### src/rtl/hex_keypad_scanner_if.sv
// hex_keypad_scanner_if: keypad matrix pins, clear and digit outputs of the
// hex keypad scanner bundled as one port. The entry handshake signals exist
// only when KEYPAD_ENTER_EN is defined.
// The master side drives the rows, clear and acknowledge (board/SOC).
// The slave side is the scanner itself.
interface hex_keypad_scanner_if #(
   parameter int DIGITS = 4
);
   logic [3:0]          row;
   logic                clr;
   logic [3:0]          col;
   logic [4*DIGITS-1:0] value;
   logic [3:0]          key_code;
   logic                key_strobe;
`ifdef KEYPAD_ENTER_EN
   logic [4*DIGITS-1:0] entry;
   logic                entry_valid;
   logic                entry_ack;

   modport master (
      output row, clr, entry_ack,
      input  col, value, key_code, key_strobe, entry, entry_valid
   );

   modport slave (
      input  row, clr, entry_ack,
      output col, value, key_code, key_strobe, entry, entry_valid
   );
`else
   modport master (
      output row, clr,
      input  col, value, key_code, key_strobe
   );

   modport slave (
      input  row, clr,
      output col, value, key_code, key_strobe
   );
`endif
endinterface

### src/rtl/hex_keypad_scanner.sv
// hex_keypad_scanner: drives one active-low column at a time, samples the
// synchronised rows once per column slot, debounces press and release and
// shifts each accepted key code into a DIGITS-wide hex value.
// Optional feature macro: KEYPAD_ENTER_EN (key F commits value into entry).
module hex_keypad_scanner #(
   parameter int SCAN_DIV = 20,
   parameter int DEBOUNCE = 3,
   parameter int DIGITS   = 4
) (
   input  logic                 clk,
   input  logic                 rst,
   hex_keypad_scanner_if.slave  kp
);
   localparam int DIV_W = (SCAN_DIV > 1) ? $clog2(SCAN_DIV) : 1;
   localparam int CNT_W = $clog2(DEBOUNCE + 1);
   localparam int VAL_W = 4 * DIGITS;
   localparam logic [DIV_W-1:0] DIV_LAST = DIV_W'(SCAN_DIV - 1);
   localparam logic [CNT_W-1:0] CNT_DONE = CNT_W'(DEBOUNCE);

   typedef enum logic [1:0] {
      ST_SCAN     = 2'd0,
      ST_DEBOUNCE = 2'd1,
      ST_PRESSED  = 2'd2,
      ST_RELEASE  = 2'd3
   } state_t;

   state_t           state_q, state_d;
   logic [3:0]       row_meta_q, row_sync_q;
   logic [DIV_W-1:0] div_q, div_d;
   logic [1:0]       col_idx_q, col_idx_d;
   logic [1:0]       row_idx_q, row_idx_d;
   logic [CNT_W-1:0] cnt_q, cnt_d, cnt_inc;
   logic [VAL_W-1:0] value_q, value_d;
   logic [3:0]       key_code_q, key_code_d;
   logic             key_strobe_q, key_strobe_d;
   logic             tick, hit, accept;
   logic [1:0]       hit_row;
   logic [3:0]       code;
   logic [3:0]       col_w;
`ifdef KEYPAD_ENTER_EN
   logic [VAL_W-1:0] entry_q, entry_d;
   logic             entry_valid_q, entry_valid_d;
`endif

   assign tick    = (div_q == DIV_LAST);
   assign cnt_inc = cnt_q + CNT_W'(1);
   // Column index stays frozen while debouncing, so it completes the code.
   assign code    = {row_idx_d, col_idx_q};

   // Active-low column drive: only the selected column is pulled low.
   for (genvar gi = 0; gi < 4; gi++) begin : g_col
      assign col_w[gi] = (col_idx_q != 2'(gi));
   end

   assign kp.col        = col_w;
   assign kp.value      = value_q;
   assign kp.key_code   = key_code_q;
   assign kp.key_strobe = key_strobe_q;
`ifdef KEYPAD_ENTER_EN
   assign kp.entry       = entry_q;
   assign kp.entry_valid = entry_valid_q;
`endif

   // Row hit detection: any low row is a hit, lowest row index wins.
   always_comb begin
      hit     = ~&row_sync_q;
      hit_row = 2'd0;
      for (int i = 3; i >= 0; i--) begin
         if (!row_sync_q[i]) hit_row = 2'(i);
      end
   end

   // State register, row synchroniser, divider and datapath registers.
   always_ff @(posedge clk) begin
      if (!rst) begin
         state_q      <= ST_SCAN;
         row_meta_q   <= 4'hF;
         row_sync_q   <= 4'hF;
         div_q        <= '0;
         col_idx_q    <= 2'd0;
         row_idx_q    <= 2'd0;
         cnt_q        <= '0;
         value_q      <= '0;
         key_code_q   <= 4'd0;
         key_strobe_q <= 1'b0;
`ifdef KEYPAD_ENTER_EN
         entry_q       <= '0;
         entry_valid_q <= 1'b0;
`endif
      end else begin
         state_q      <= state_d;
         row_meta_q   <= kp.row;
         row_sync_q   <= row_meta_q;
         div_q        <= div_d;
         col_idx_q    <= col_idx_d;
         row_idx_q    <= row_idx_d;
         cnt_q        <= cnt_d;
         value_q      <= value_d;
         key_code_q   <= key_code_d;
         key_strobe_q <= key_strobe_d;
`ifdef KEYPAD_ENTER_EN
         entry_q       <= entry_d;
         entry_valid_q <= entry_valid_d;
`endif
      end
   end

   // Next-state logic: scan, debounce the press, one accept cycle, debounce release.
   always_comb begin
      state_d   = state_q;
      div_d     = tick ? '0 : div_q + DIV_W'(1);
      col_idx_d = col_idx_q;
      row_idx_d = row_idx_q;
      cnt_d     = cnt_q;
      case (state_q)
         ST_SCAN: begin
            if (tick) begin
               if (hit) begin
                  row_idx_d = hit_row;
                  cnt_d     = CNT_W'(1);
                  state_d   = (DEBOUNCE == 1) ? ST_PRESSED : ST_DEBOUNCE;
               end else begin
                  col_idx_d = col_idx_q + 2'd1;
               end
            end
         end
         ST_DEBOUNCE: begin
            if (tick) begin
               if (hit && (hit_row == row_idx_q)) begin
                  cnt_d = cnt_inc;
                  if (cnt_inc == CNT_DONE) state_d = ST_PRESSED;
               end else begin
                  state_d = ST_SCAN;
               end
            end
         end
         ST_PRESSED: begin
            state_d = ST_RELEASE;
            cnt_d   = '0;
         end
         ST_RELEASE: begin
            if (tick) begin
               if (!hit) begin
                  cnt_d = cnt_inc;
                  if (cnt_inc == CNT_DONE) begin
                     state_d   = ST_SCAN;
                     col_idx_d = col_idx_q + 2'd1;
                     cnt_d     = '0;
                  end
               end else begin
                  cnt_d = '0;
               end
            end
         end
         default: state_d = ST_SCAN;
      endcase
   end

   // Output logic: strobe, key code and value load on the edge entering PRESSED.
   always_comb begin
      accept       = (state_d == ST_PRESSED) && (state_q != ST_PRESSED);
      key_strobe_d = accept;
      key_code_d   = accept ? code : key_code_q;
      value_d      = value_q;
`ifdef KEYPAD_ENTER_EN
      entry_d       = entry_q;
      entry_valid_d = entry_valid_q && !kp.entry_ack;
      if (accept) begin
         if (code == 4'hF) begin
            // A pending entry makes a further enter press a no-op.
            if (!entry_valid_q) begin
               entry_d       = value_q;
               entry_valid_d = 1'b1;
               value_d       = '0;
            end
         end else begin
            value_d = {value_q[VAL_W-5:0], code};
         end
      end
`else
      if (accept) value_d = {value_q[VAL_W-5:0], code};
`endif
      // Clear wins over a same-cycle digit load.
      if (kp.clr) value_d = '0;
   end
endmodule

### src/flat_wrapper.sv
// flat-port wrapper written by rule: the top's interface ports become plain ports
module hex_keypad_scanner_flat 
#(
   parameter int SCAN_DIV = 20,
   parameter int DEBOUNCE = 3,
   parameter int DIGITS   = 4
)
  (clk, rst, kp_row, kp_clr, kp_col, kp_value, kp_key_code, kp_key_strobe);
  hex_keypad_scanner_if #(.DIGITS(DIGITS)) kp_i ();
  input  logic clk;
  input  logic rst;
  input wire logic [$bits(kp_i.row)-1:0] kp_row;
  input wire logic [$bits(kp_i.clr)-1:0] kp_clr;
  output wire logic [$bits(kp_i.col)-1:0] kp_col;
  output wire logic [$bits(kp_i.value)-1:0] kp_value;
  output wire logic [$bits(kp_i.key_code)-1:0] kp_key_code;
  output wire logic [$bits(kp_i.key_strobe)-1:0] kp_key_strobe;
  assign kp_i.row = kp_row;
  assign kp_i.clr = kp_clr;
  assign kp_col = kp_i.col;
  assign kp_value = kp_i.value;
  assign kp_key_code = kp_i.key_code;
  assign kp_key_strobe = kp_i.key_strobe;
  hex_keypad_scanner #(.SCAN_DIV(SCAN_DIV), .DEBOUNCE(DEBOUNCE), .DIGITS(DIGITS)) u_core (.clk(clk), .rst(rst), .kp(kp_i));
endmodule
### config.mk
export PLATFORM = asap7
export DESIGN_NAME = hex_keypad_scanner_flat
export DESIGN_NICKNAME = d
export VERILOG_FILES = /design/src/rtl/hex_keypad_scanner_if.sv /design/src/rtl/hex_keypad_scanner.sv /design/src/flat_wrapper.sv
export SDC_FILE = /design/constraint.sdc
export NUM_CORES = 1
export LEC_CHECK = 0
export BUFFER_PORTS_ARGS = -buffer_cell BUFx2_ASAP7_75t_R
export CORE_AREA = 1.5 1.5 10.1 10.3
export CORNER = BC
export DETAILED_ROUTE_END_ITERATION = 10
export DIE_AREA = 0 0 11.6 11.8
export MAX_ROUTING_LAYER = M5
export PLACE_DENSITY_LB_ADDON = 0.3
export SLEW_MARGIN = 10
export SYNTH_ARGS = -nofsm -noshare
export SYNTH_HDL_FRONTEND = slang
export SYNTH_SLANG_ARGS = --single-unit
export TNS_END_PERCENT = 30
### constraint.sdc
# times in ps, capacitances in fF
create_clock -name clk -period 215 [get_ports clk]
set_clock_uncertainty 10 [all_clocks]
set_input_delay 21.5 -clock clk [delete_from_list [all_inputs] [get_ports clk]]
set_output_delay 21.5 -clock clk [all_outputs]
set_load 10 [all_outputs]
; ---- Yosys cells after proc, flatten, opt, wreduce, memory -nomap -nowiden
; Index checks and enable logic that the tools add are counted.
; Widths: inputs -> output; s select.
[word_totals]
register_bits = 42
output_inout_bits = 25
[op_classes]
reduce_logical = 11
n_mux = 30
eq_ne = 19
add_sub_neg = 3
bitwise_logic = 1
[ops]
columns = operator, count
row1 = $mux 2, 27
row2 = $ne 2x1->1 const B, 8
row3 = $pmux 2 s4, 2
row4 = $eq 2x2->1 const B, 4
row5 = $ne 2x2->1 const B, 4
row6 = $reduce_and 6->1, 1
row7 = $add 5x1->5 const B, 1
row8 = $eq 5x5->1 const B, 1
row9 = $reduce_and 5->1, 1
row10 = $add 2x1->2 const B, 2
row11 = $pmux 2 s2, 1
row12 = $reduce_and 4->1, 1
row13 = $reduce_bool 2->1, 2
row14 = $reduce_or 2->1, 2
row15 = $eq 2x1->1 const B, 1
row16 = $eq 2x2->1, 1
row17 = $logic_and 1x1->1, 2
row18 = $logic_not 2->1, 1
row19 = $logic_not 1->1, 1
row20 = $not 1->1, 1

; ---- Depth between registers and ports, before layout
; Gate-level depths: netlist of the first run.
[depth]
ltp_word = 11
depth_mapped = 7

; ---- Least setup slack after synthesis of the first run
; Ideal clock, no wire load.
[synth_path]
path_kind = register to register
start = register u_core.div_q[0]
end = register u_core.value_q[2] (netlist: u_core.kp.value[2])
slack_ps = -3.6
path_buffers = 1
t_required_ps = 194.9
t_arrival_ps = 198.5
path_stages_with_launch = 7
cell_sequence = DFFHQNx1 OR2x6 OR3x2 OR3x2 BUFx6f OR4x1 OA211x2
[synth_via]
elab_chain_cells = 5
elab_cells_between_ends = 9
[synth_rtl]
columns = element, line_no
row1 = "start, declared", hex_keypad_scanner.sv:29  ; logic [DIV_W-1:0] div_q, div_d;
row2 = "start signal, assigned", hex_keypad_scanner.sv:94  ; div_q <= div_d;
row3 = $eq 5x5->1 *, hex_keypad_scanner.sv:45  ; assign tick = (div_q == DIV_LAST);
row4 = "$mux 2, on equally long branches", "hex_keypad_scanner.sv:142, hex_keypad_scanner.sv:117, hex_keypad_scanner.sv:128"
row5 = $pmux 2 s4, hex_keypad_scanner.sv:115  ; case (state_q)
row6 = $eq 2x2->1, hex_keypad_scanner.sv:161  ; accept = (state_d == ST_PRESSED) && (state_q != ST_PRESSED);
row7 = $logic_and 1x1->1, hex_keypad_scanner.sv:161
row8 = "end signal, assigned", hex_keypad_scanner.sv:98  ; value_q <= value_d;
row9 = "end, declared", hex_keypad_scanner.sv:33  ; logic [VAL_W-1:0] value_q, value_d;
; Every way passes the cells marked *; elsewhere a longest branch is shown, timed or not.
; A chain may end at the register's enable or synchronous reset.

; ---- Final worst setup path of the first run
[layout_path]
start = register u_core.div_q[0]
end = register u_core.value_q[7] (netlist: u_core.kp.value[7])
[layout_via]
elab_chain_cells = 5
elab_cells_between_ends = 7
[layout_rtl]
columns = element, line_no
row1 = $eq 5x5->1 *, hex_keypad_scanner.sv:45
row2 = "$mux 2, on equally long branches", "hex_keypad_scanner.sv:142, hex_keypad_scanner.sv:117, hex_keypad_scanner.sv:128"
row3 = $pmux 2 s4 *, hex_keypad_scanner.sv:115
row4 = $eq 2x2->1 *, hex_keypad_scanner.sv:161
row5 = $logic_and 1x1->1 *, hex_keypad_scanner.sv:161
; Marked as above.

==> impl_metrics.py, run 1 <==
metrics = {
    "status": {
        "status": "complete, no violations",
    },
    "clock_tree": {
        "cts_max_level": 2,
        "clock_path_buffers": 2,
        "cts_tree": "built",
        "clk_pin_slew_ps": 28,
        "cts_resized": 0,
        "numCtsBuffers": 5,
        "clk_latency_ps": 39,
        "cts-root-buf": "BUFx2",
        "cts_sinks": 42,
    },
    "timing": {
        "final.setup.worst_slack_ps": 7.896,
        "finalSetupTns_ps": 0,
        "min_period_over_period_pct": 96.33,
        "finalMaxSlewViolations": 0,
        "rsz0062_at_grt": "false",
        "slew_headroom_pct": 83.34,
        "finalHoldViolations": 0,
        "worst_slew_pin_slew_ps": 53.32,
        "max_freq_mhz": 4828,
        "finalSetupViolCount": 0,
        "period_minus_slack_ps": 207.1,
    },
    "synth": {
        "synth_top_area_share_pct": 43.23,
        "yosys-top-cells-area": "DFFHQNx1 (43%), OA211x2 (7.8%), INVx1 (5.1%), NAND2x1 (4.6%), OR3x1 (4.0%)",
        "synth_cells": 211,
        "ys_types": 31,
        "synth_fp_nets": 218,
        "synth_common_cells": "DFFHQNx1 (42), INVx1 (33), OA211x2 (19), NAND2x1 (15), OR3x1 (13)",
        "ys_ff_latch": 42,
        "synth_top_flop_cell": "DFFHQNx1",
        "syn_avg_cell_area_um2": 0.1343,
        "yosys_warnings": 1,
        "synth.largest_area_cell": "DFFHQNx1",
        "syn_area_um2": 28.33,
        "async_reset_ff_share_pct": 0,
        "seq_area_frac_synth_pct": 43.23,
        "yosys.cell_count.top_type": "DFFHQNx1",
    },
    "routing": {
        "drc": 0,
        "drtAntennaViolNets": 0,
        "vias": 1914,
        "drt-initial-drc-count": 59,
        "wl_um": 495,
        "firstDrtPassIters": 3,
        "wl_per_cell_um": 1.482,
        "vias_per_cell": 5.731,
    },
    "layout": {
        "regArea_um2": 12.25,
        "fillers": 399,
        "layout-drive-gt1-share_pct": 46.67,
        "nets": 277,
        "area_growth_pct": 22.54,
        "multi_input_area_um2": 13.95,
        "n_antenna_cell": 0,
        "fin_util_pct": 46.80,
    },
    "global_routing": {
        "grt_remaining_overflow": 0,
        "grt_max_degree": 22,
        "grt_pass1_vias": 1873,
        "grt_use_total_pct": 5.916,
        "grt_pass1_wl_um": 814,
    },
    "min_path": {
        "hp-class": "input port to flop",
        "hold_depth": 4,
    },
    "worst_setup_path": {
        "reg2reg_depth": 6,
        "endpoint_kind": "flop",
        "rrSetupSlack_ps": 8,
        "worstPathArrival_ps": 229,
        "crit_fanout": 15,
        "critPathCapture": "u_core.kp.value[7]",
        "worstSetupPathType": "flop to flop",
        "rr_startpoint": "u_core.div_q[0]",
        "timing.rr.end": "u_core.kp.value[7]",
        "startpoint": "u_core.div_q[0]",
        "worstPathRequired_ps": 237,
        "critPathLaunchType": "flop",
    },
    "power": {
        "ir_drop_v": 0.003432,
        "switchingPower_w": 0.0001151,
        "clockPowerShare_pct": 29.2,
        "powerDensity_nw_per_um2": 13750,
        "p_total_w": 0.0004774,
        "p_int_w": 0.0003623,
        "total_leakage_power_nw": 23.81,
        "sequentialPowerShare_pct": 62.8,
        "swShare_pct": 24.11,
        "power_frac_comb_pct": 7.9,
    },
    "die": {
        "initial_core_util_pct": 38.19,
        "die_h_um": 11.80,
        "io_pins": 32,
        "die_area_um2": 136.9,
        "core-area_um2": 74.18,
        "die_w_um": 11.60,
        "row_count": 32,
    },
    "place": {
        "numPortBuffers": 31,
        "hpwlAfterDp_um": 392.1,
        "gp_congestion": 0.5195,
        "post-place-ws_ps": 5.268,
    },
    "run": {
        "maxCapViolCount": 0,
    },
}
==> sequential cells by signal (all words and copies together), names as in the netlist <==
signal	cells
u_core.cnt_q	2
u_core.col_idx_q	2
u_core.div_q	5
u_core.kp.key_code	4
u_core.kp.key_strobe	1
u_core.kp.value	16
u_core.row_idx_q	2
u_core.row_meta_q	4
u_core.row_sync_q	4
u_core.state_q	2
==> placed cells by master, fill, tap and decap left out, drive strengths merged, types with 3 or more instances in the layout <==
cell and n:
DFFHQN 42, NAND2 15, AND3 5, AND5 3, OA21 4, OR2 9
AO21 11, OR3 20, OR4 4, BUF 66, OA211 19, AND2 12
XNOR2 3, AND4 3, NOR2 4, INV 34, AOI211 6
==> cell type report <==
cell class | count | share of cell area, %
multi-input combinational | 128 | 40.19
sequential | 42 | 35.28
timing repair buffer | 60 | 13.40
tap | 64 | 5.376
inverter | 33 | 4.158
clock buffer | 6 | 1.386
clock inverter | 1 | 0.2100
==> cell families after synthesis <==
kind of cell	count (synthesis)	synth area share, %
compound gates	48	20.84
xor+xnor	4	2.265
buf+inv	41	7.514
flops	42	43.23
simple gates	76	26.15
==> routing by layer <==
| metal | global-route usage [%] | wire length (um) | up-vias | share of wire [%] |
|---|---|---|---|---|
| M7 | - | 0 | - | 0 |
| M6 | - | 0 | 0 | 0 |
| M5 | 1.092 | 12 | 0 | 2.4 |
| M2 | 10.04 | 211 | 1001 | 43 |
| M4 | 1.534 | 26 | 21 | 5.3 |
| M3 | 9.369 | 245 | 55 | 49 |
| M1 | - | - | 837 | - |
==> worst min path at each step <==
stage                         start                    to  slack [ps]
3_5_place_dp   u_core.row_meta_q[1]  u_core.row_sync_q[1]          21
5_1_grt                         rst    u_core.kp.value[0]           2
4_1_cts                         rst    u_core.kp.value[0]           3
3_3_place_gp   u_core.row_meta_q[3]  u_core.row_sync_q[3]          21
6_report                        rst    u_core.kp.value[0]           2
2_1_floorplan             kp_row[0]  u_core.row_meta_q[0]          16
==> through the flow <==
stage / hold WS, ps / cell area [um^2] / cells
after floorplan: 16.05 / 28.33 / 211
after global placement: 20.53 / 33.43 / 317
after detailed placement: 20.97 / 33.43 / 317
after CTS: 2.743 / 34.72 / 334
after global routing: 1.936 / 34.72 / 334
final: 1.743 / 34.72 / 334
==> critical path, cell delays in order (launching register included) <==
cell	delay, ps
DFFHQNx1	43
BUFx3	19
NOR2x1	10
AND4x1	29
AND5x2	31
AND2x2	30
OA211x2	25
==> what timing repair did <==
action | CTS | global route
hold buffers | 10 | 0
setup buffers | 0 | 0
endpoints found under the hold margin | 6 | 0
==> power groups by stage <==
stage | registers [W] | logic [W] | clock network, W
2_1_floorplan | 0.000312 | 0.0000241 | 0
3_3_place_gp | 0.000312 | 0.0000341 | 0
3_5_place_dp | 0.000312 | 0.0000342 | 0
4_1_cts | 0.000300 | 0.0000382 | 0.000142
5_1_grt | 0.000300 | 0.0000400 | 0.000149
6_report | 0.000300 | 0.0000379 | 0.000140
(Power assumes the default switching activity.)
==> run 2, diff against run 1 <==
CTS_BUF_LIST = BUFx8_ASAP7_75t_R   (was not set)
==> impl_metrics.py, run 2 (same netlist as run 1, synthesis figures left out) <==
metrics = {
    "layout": {
        "layout.cells.non_filler": 330,
        "area_growth_pct": 23.52,
        "layout_commonest_cell": "DFFHQNx1",
        "design_area_um2": 34.99,
        "nets": 273,
        "final_cell_mix": "DFFHQNx1 (42), BUFx2 (37), INVx1 (33)",
        "n_antenna_cell": 0,
        "largest_register_ff_count": 16,
        "layout-drive-gt1-share_pct": 45.86,
    },
    "worst_setup_path": {
        "worstSetupPathType": "flop to flop",
        "rr_startpoint": "u_core.div_q[0]",
        "worstPathRequired_ps": 234,
        "reg2reg_depth": 6,
        "timing.rr.end": "u_core.kp.value[4]",
        "cpPeakStageDelay_ps": 40,
        "crit_fanout": 15,
        "endpoint_kind": "flop",
        "worstPathArrival_ps": 223,
        "critPathLaunchType": "flop",
        "cp_slowest_cell": "DFFHQNx1",
        "path_depth": 6,
        "critPathCapture": "u_core.kp.value[4]",
        "crit_family": "simple AND/OR/NAND/NOR gates",
        "critPathBufInv": 1,
        "crit_chain": "BUFx3 > NOR2x1 > AND4x1 > AND5x2 > AND2x2 > OA211x2",
        "rrSetupSlack_ps": 11,
        "startpoint": "u_core.div_q[0]",
    },
    "timing": {
        "worst_slew_pin_slew_ps": 52.89,
        "period_minus_slack_ps": 204.0,
        "max_freq_mhz": 4903,
        "finalSetupTns_ps": 0,
        "finalSetupViolCount": 0,
        "min_period_over_period_pct": 94.86,
        "slew_headroom_pct": 83.47,
        "finalMaxSlewViolations": 0,
        "rsz0062_at_grt": "false",
        "finalHoldViolations": 0,
    },
    "global_routing": {
        "grt_max_degree": 22,
        "grt_use_m2_pct": 9.906,
        "grt-busiest-layer": "M2",
        "grtUsagem4_pct": 1.534,
        "grt_use_total_pct": 5.836,
        "grt_remaining_overflow": 0,
        "grtUsagem3_pct": 9.210,
        "grt_pass1_wl_um": 805,
        "grt_pass1_vias": 1852,
    },
    "routing": {
        "wl_um": 489,
        "vias": 1899,
        "firstDrtPassIters": 3,
        "drtAntennaViolNets": 0,
        "vias_per_cell": 5.755,
        "drc": 0,
        "wl_per_cell_um": 1.482,
        "drt-initial-drc-count": 50,
    },
    "min_path": {
        "hp-class": "input port to flop",
    },
    "die": {
        "die_w_um": 11.60,
        "die_area_um2": 136.9,
        "row_count": 32,
        "initial_core_util_pct": 38.19,
        "die_h_um": 11.80,
        "core-area_um2": 74.18,
        "io_pins": 32,
    },
    "clock_tree": {
        "cts_max_level": 2,
        "numCtsBuffers": 5,
        "cts_sinks": 42,
        "clk_pin_slew_ps": 12,
        "clk_latency_ps": 36,
        "cts-root-buf": "BUFx8",
        "cts_resized": 0,
        "clock_path_buffers": 2,
        "cts_tree": "built",
    },
    "place": {
        "numPortBuffers": 31,
        "place_area_um2": 33.43,
        "placedCellCount": 317,
        "gp_congestion": 0.5195,
        "hpwlAfterDp_um": 392.1,
    },
    "status": {
        "status": "complete, no violations",
    },
    "power": {
        "powerDensity_nw_per_um2": 16110,
        "ir_drop_v": 0.004026,
        "total_leakage_power_nw": 24.24,
    },
    "run": {
        "maxCapViolCount": 0,
    },
}
run 2: worst min-delay path by stage:
stage	cells after the start	startpoint	endpoint	slack [ps]
6_report	3	kp_row[2]	u_core.row_meta_q[2]	1
5_1_grt	3	kp_row[2]	u_core.row_meta_q[2]	0.4
4_1_cts	3	kp_row[2]	u_core.row_meta_q[2]	0.3
3_5_place_dp	1	u_core.row_meta_q[1]	u_core.row_sync_q[1]	21
3_3_place_gp	1	u_core.row_meta_q[3]	u_core.row_sync_q[3]	21
2_1_floorplan	1	kp_row[0]	u_core.row_meta_q[0]	16
run 2: layout make-up:
cell class                 count  area (um^2)
clock buffer                   6        1.050
clock inverter                 1      0.07290
fill                         386        39.19
inverter                      33        1.443
multi-input combinational    128        13.95
sequential                    42        12.25
tap                           64        1.866
timing repair buffer          56        4.359
run 2: through the flow:
stage	util, %	setup slack (ps)	total power, W	hold slack (ps)
finish	47.17	11.05	0.0005637	1.156
global route	47.17	6.389	0.0005770	0.4001
CTS	47.07	11.46	0.0005675	0.3033
detailed placement	45.07	5.268	0.0003461	20.97
global placement	45.07	7.653	0.0003458	20.53
floorplan	-	0.9532	0.0003365	16.05
run 2: timing repair:
| item | CTS | global route |
|---|---|---|
| hold endpoints to repair | 6 | 1 |
| setup buffers | 0 | 0 |
| hold buffers | 5 | 1 |
run 2: power by group:
part | internal, W | switching [W]
combinational | 0.0000192 | 0.0000170
sequential | 0.000299 | 0.00000356
clock | 0.000129 | 0.0000962
run 2: worst reg2reg max path, stage by stage, from the launching register on:
cell	delay [ps]
DFFHQNx1	40
BUFx3	19
NOR2x1	10
AND4x1	29
AND5x2	31
AND2x2	30
OA211x2	27
run 2: per-layer routing:
metal / up-vias / routed length, um
M7: - / 0
M6: 0 / 0
M5: 0 / 12
M4: 17 / 28
M3: 54 / 242
M2: 999 / 205
M1: 829 / -
==> run 3, diff against run 2 <==
BUFFER_PORTS_ARGS = not set   (was -buffer_cell BUFx2_ASAP7_75t_R)
DONT_BUFFER_PORTS = 1   (was not set)
RECOVER_POWER = 25   (was not set)
==> impl_metrics.py, run 3 (same netlist as run 1, synthesis figures left out) <==
metrics = {
    "routing": {
        "firstDrtPassIters": 2,
        "vias_per_cell": 5.997,
        "drt-initial-drc-count": 47,
        "drc": 0,
        "wl_per_cell_um": 1.552,
        "drtAntennaViolNets": 0,
        "wl_um": 481,
        "vias": 1859,
    },
    "timing": {
        "final.setup.worst_slack_ps": 10.15,
        "finalHoldViolations": 0,
        "finalSetupViolCount": 0,
        "max_freq_mhz": 4882,
        "period_minus_slack_ps": 204.9,
        "slew_headroom_pct": 76.02,
        "rsz0062_at_grt": "false",
        "finalSetupTns_ps": 0,
        "finalMaxSlewViolations": 0,
        "worst_slew_pin_slew_ps": 76.73,
        "min_period_over_period_pct": 95.28,
    },
    "clock_tree": {
        "cts_tree": "built",
        "clk_latency_ps": 37,
        "cts_resized": 0,
        "cts_max_level": 2,
        "clock_path_buffers": 2,
        "cts_sinks": 42,
        "cts-root-buf": "BUFx8",
        "numCtsBuffers": 5,
        "clk_pin_slew_ps": 13,
    },
    "worst_setup_path": {
        "crit_fanout": 9,
        "worstPathRequired_ps": 240,
        "worstPathArrival_ps": 230,
        "endpoint_kind": "flop",
        "worstSetupPathType": "flop to flop",
        "critPathLaunchType": "flop",
    },
    "global_routing": {
        "grt_pass1_wl_um": 798,
        "grt_remaining_overflow": 0,
        "grt_pass1_vias": 1732,
        "grt_max_degree": 22,
        "grt_use_total_pct": 5.834,
    },
    "die": {
        "die_h_um": 11.80,
        "die_area_um2": 136.9,
        "core-area_um2": 74.18,
        "initial_core_util_pct": 38.19,
        "row_count": 32,
        "die_w_um": 11.60,
        "io_pins": 32,
    },
    "power": {
        "p_int_w": 0.0004486,
        "sequentialPowerShare_pct": 52.9,
        "ir_drop_v": 0.003960,
        "clockPowerShare_pct": 40.8,
        "swShare_pct": 21.54,
        "powerDensity_nw_per_um2": 17050,
        "power_frac_comb_pct": 6.3,
        "total_leakage_power_nw": 22.80,
        "switchingPower_w": 0.0001232,
        "p_total_w": 0.0005718,
    },
    "layout": {
        "final_cell_mix": "DFFHQNx1 (42), INVx1 (33), OA211x2 (19), BUFx3 (19), BUFx2 (16)",
        "n_antenna_cell": 0,
        "largest_register_ff_count": 16,
        "fin_util_pct": 45.20,
        "nets": 252,
        "layout_commonest_cell": "DFFHQNx1",
        "area_growth_pct": 18.37,
        "layout-drive-gt1-share_pct": 41.46,
    },
    "place": {
        "numPortBuffers": 0,
        "post-place-ws_ps": 4.880,
        "gp_congestion": 0.5244,
        "hpwlAfterDp_um": 367.4,
    },
    "min_path": {
        "hp-class": "input port to flop",
    },
    "status": {
        "status": "complete, no violations",
    },
    "run": {
        "maxCapViolCount": 0,
    },
}
run 3: changes by cell type in the layout (fill, tap and decap cells not counted):
cell,previous run,this run
INVx4,0,1
INVx2,0,1
BUFx2,37,16
INVx3,1,0
run 3: worst max-delay path, cell delays in order, from the launching register on:
cell and delay [ps]:
DFFHQNx1 44, OR2x6 25, OR3x2 24, OR3x2 30
BUFx3 21, OR3x1 21, OA211x2 27
run 3: final timing paths:
path	startpoint	depth (start not counted)	slack, ps	endpoint
setup / recovery	u_core.div_q[1]	6	10	u_core.kp.value[8]
setup reg to reg	u_core.div_q[1]	6	10	u_core.kp.value[8]
hold reg to reg	u_core.row_meta_q[2]	1	19	u_core.row_sync_q[2]
hold / removal	kp_row[3]	3	0.1	u_core.row_meta_q[3]
run 3: through the flow:
step / std cells / area (um^2) / hold slack [ps]
final: 310 / 33.53 / 0.1124
after global routing: 310 / 33.53 / 0.1129
after CTS: 308 / 33.40 / 0.09244
after detailed placement: 287 / 31.26 / 9.620
after global placement: 287 / 31.26 / 10.41
after floorplan: 211 / 28.33 / 16.05
run 3: repair_timing:
action                    CTS  global route
hold endpoints to repair   28             2
hold buffers               13             2
setup buffers               0             0
run 3: power by group through the flow:
stage,Combinational (W),Clock [W],Sequential (W)
6_report,0.0000360,0.000233,0.000303
5_1_grt,0.0000379,0.000245,0.000303
4_1_cts,0.0000355,0.000236,0.000303
3_3_place_gp,0.0000281,0,0.000312
2_1_floorplan,0.0000241,0,0.000312
3_5_place_dp,0.0000281,0,0.000312
run 3: area by class of cell:
cell class,count,area [um^2]
Timing Repair Buffer,35,2.829
Clock inverter,2,0.1458
Tap cell,64,1.866
Sequential cell,42,12.25
Clock buffer,6,1.050
Fill cell,368,40.65
Multi-Input combinational cell,128,13.95
Inverter,33,1.443
run 3: layer usage:
metal / track usage [%] / vias to the layer above / wire length [um]
M6: - / 0 / 0
M3: 8.758 / 55 / 228
M7: - / - / 0
M5: 1.243 / 0 / 17
M4: 2.517 / 22 / 42
M1: - / 788 / -
M2: 9.394 / 994 / 191
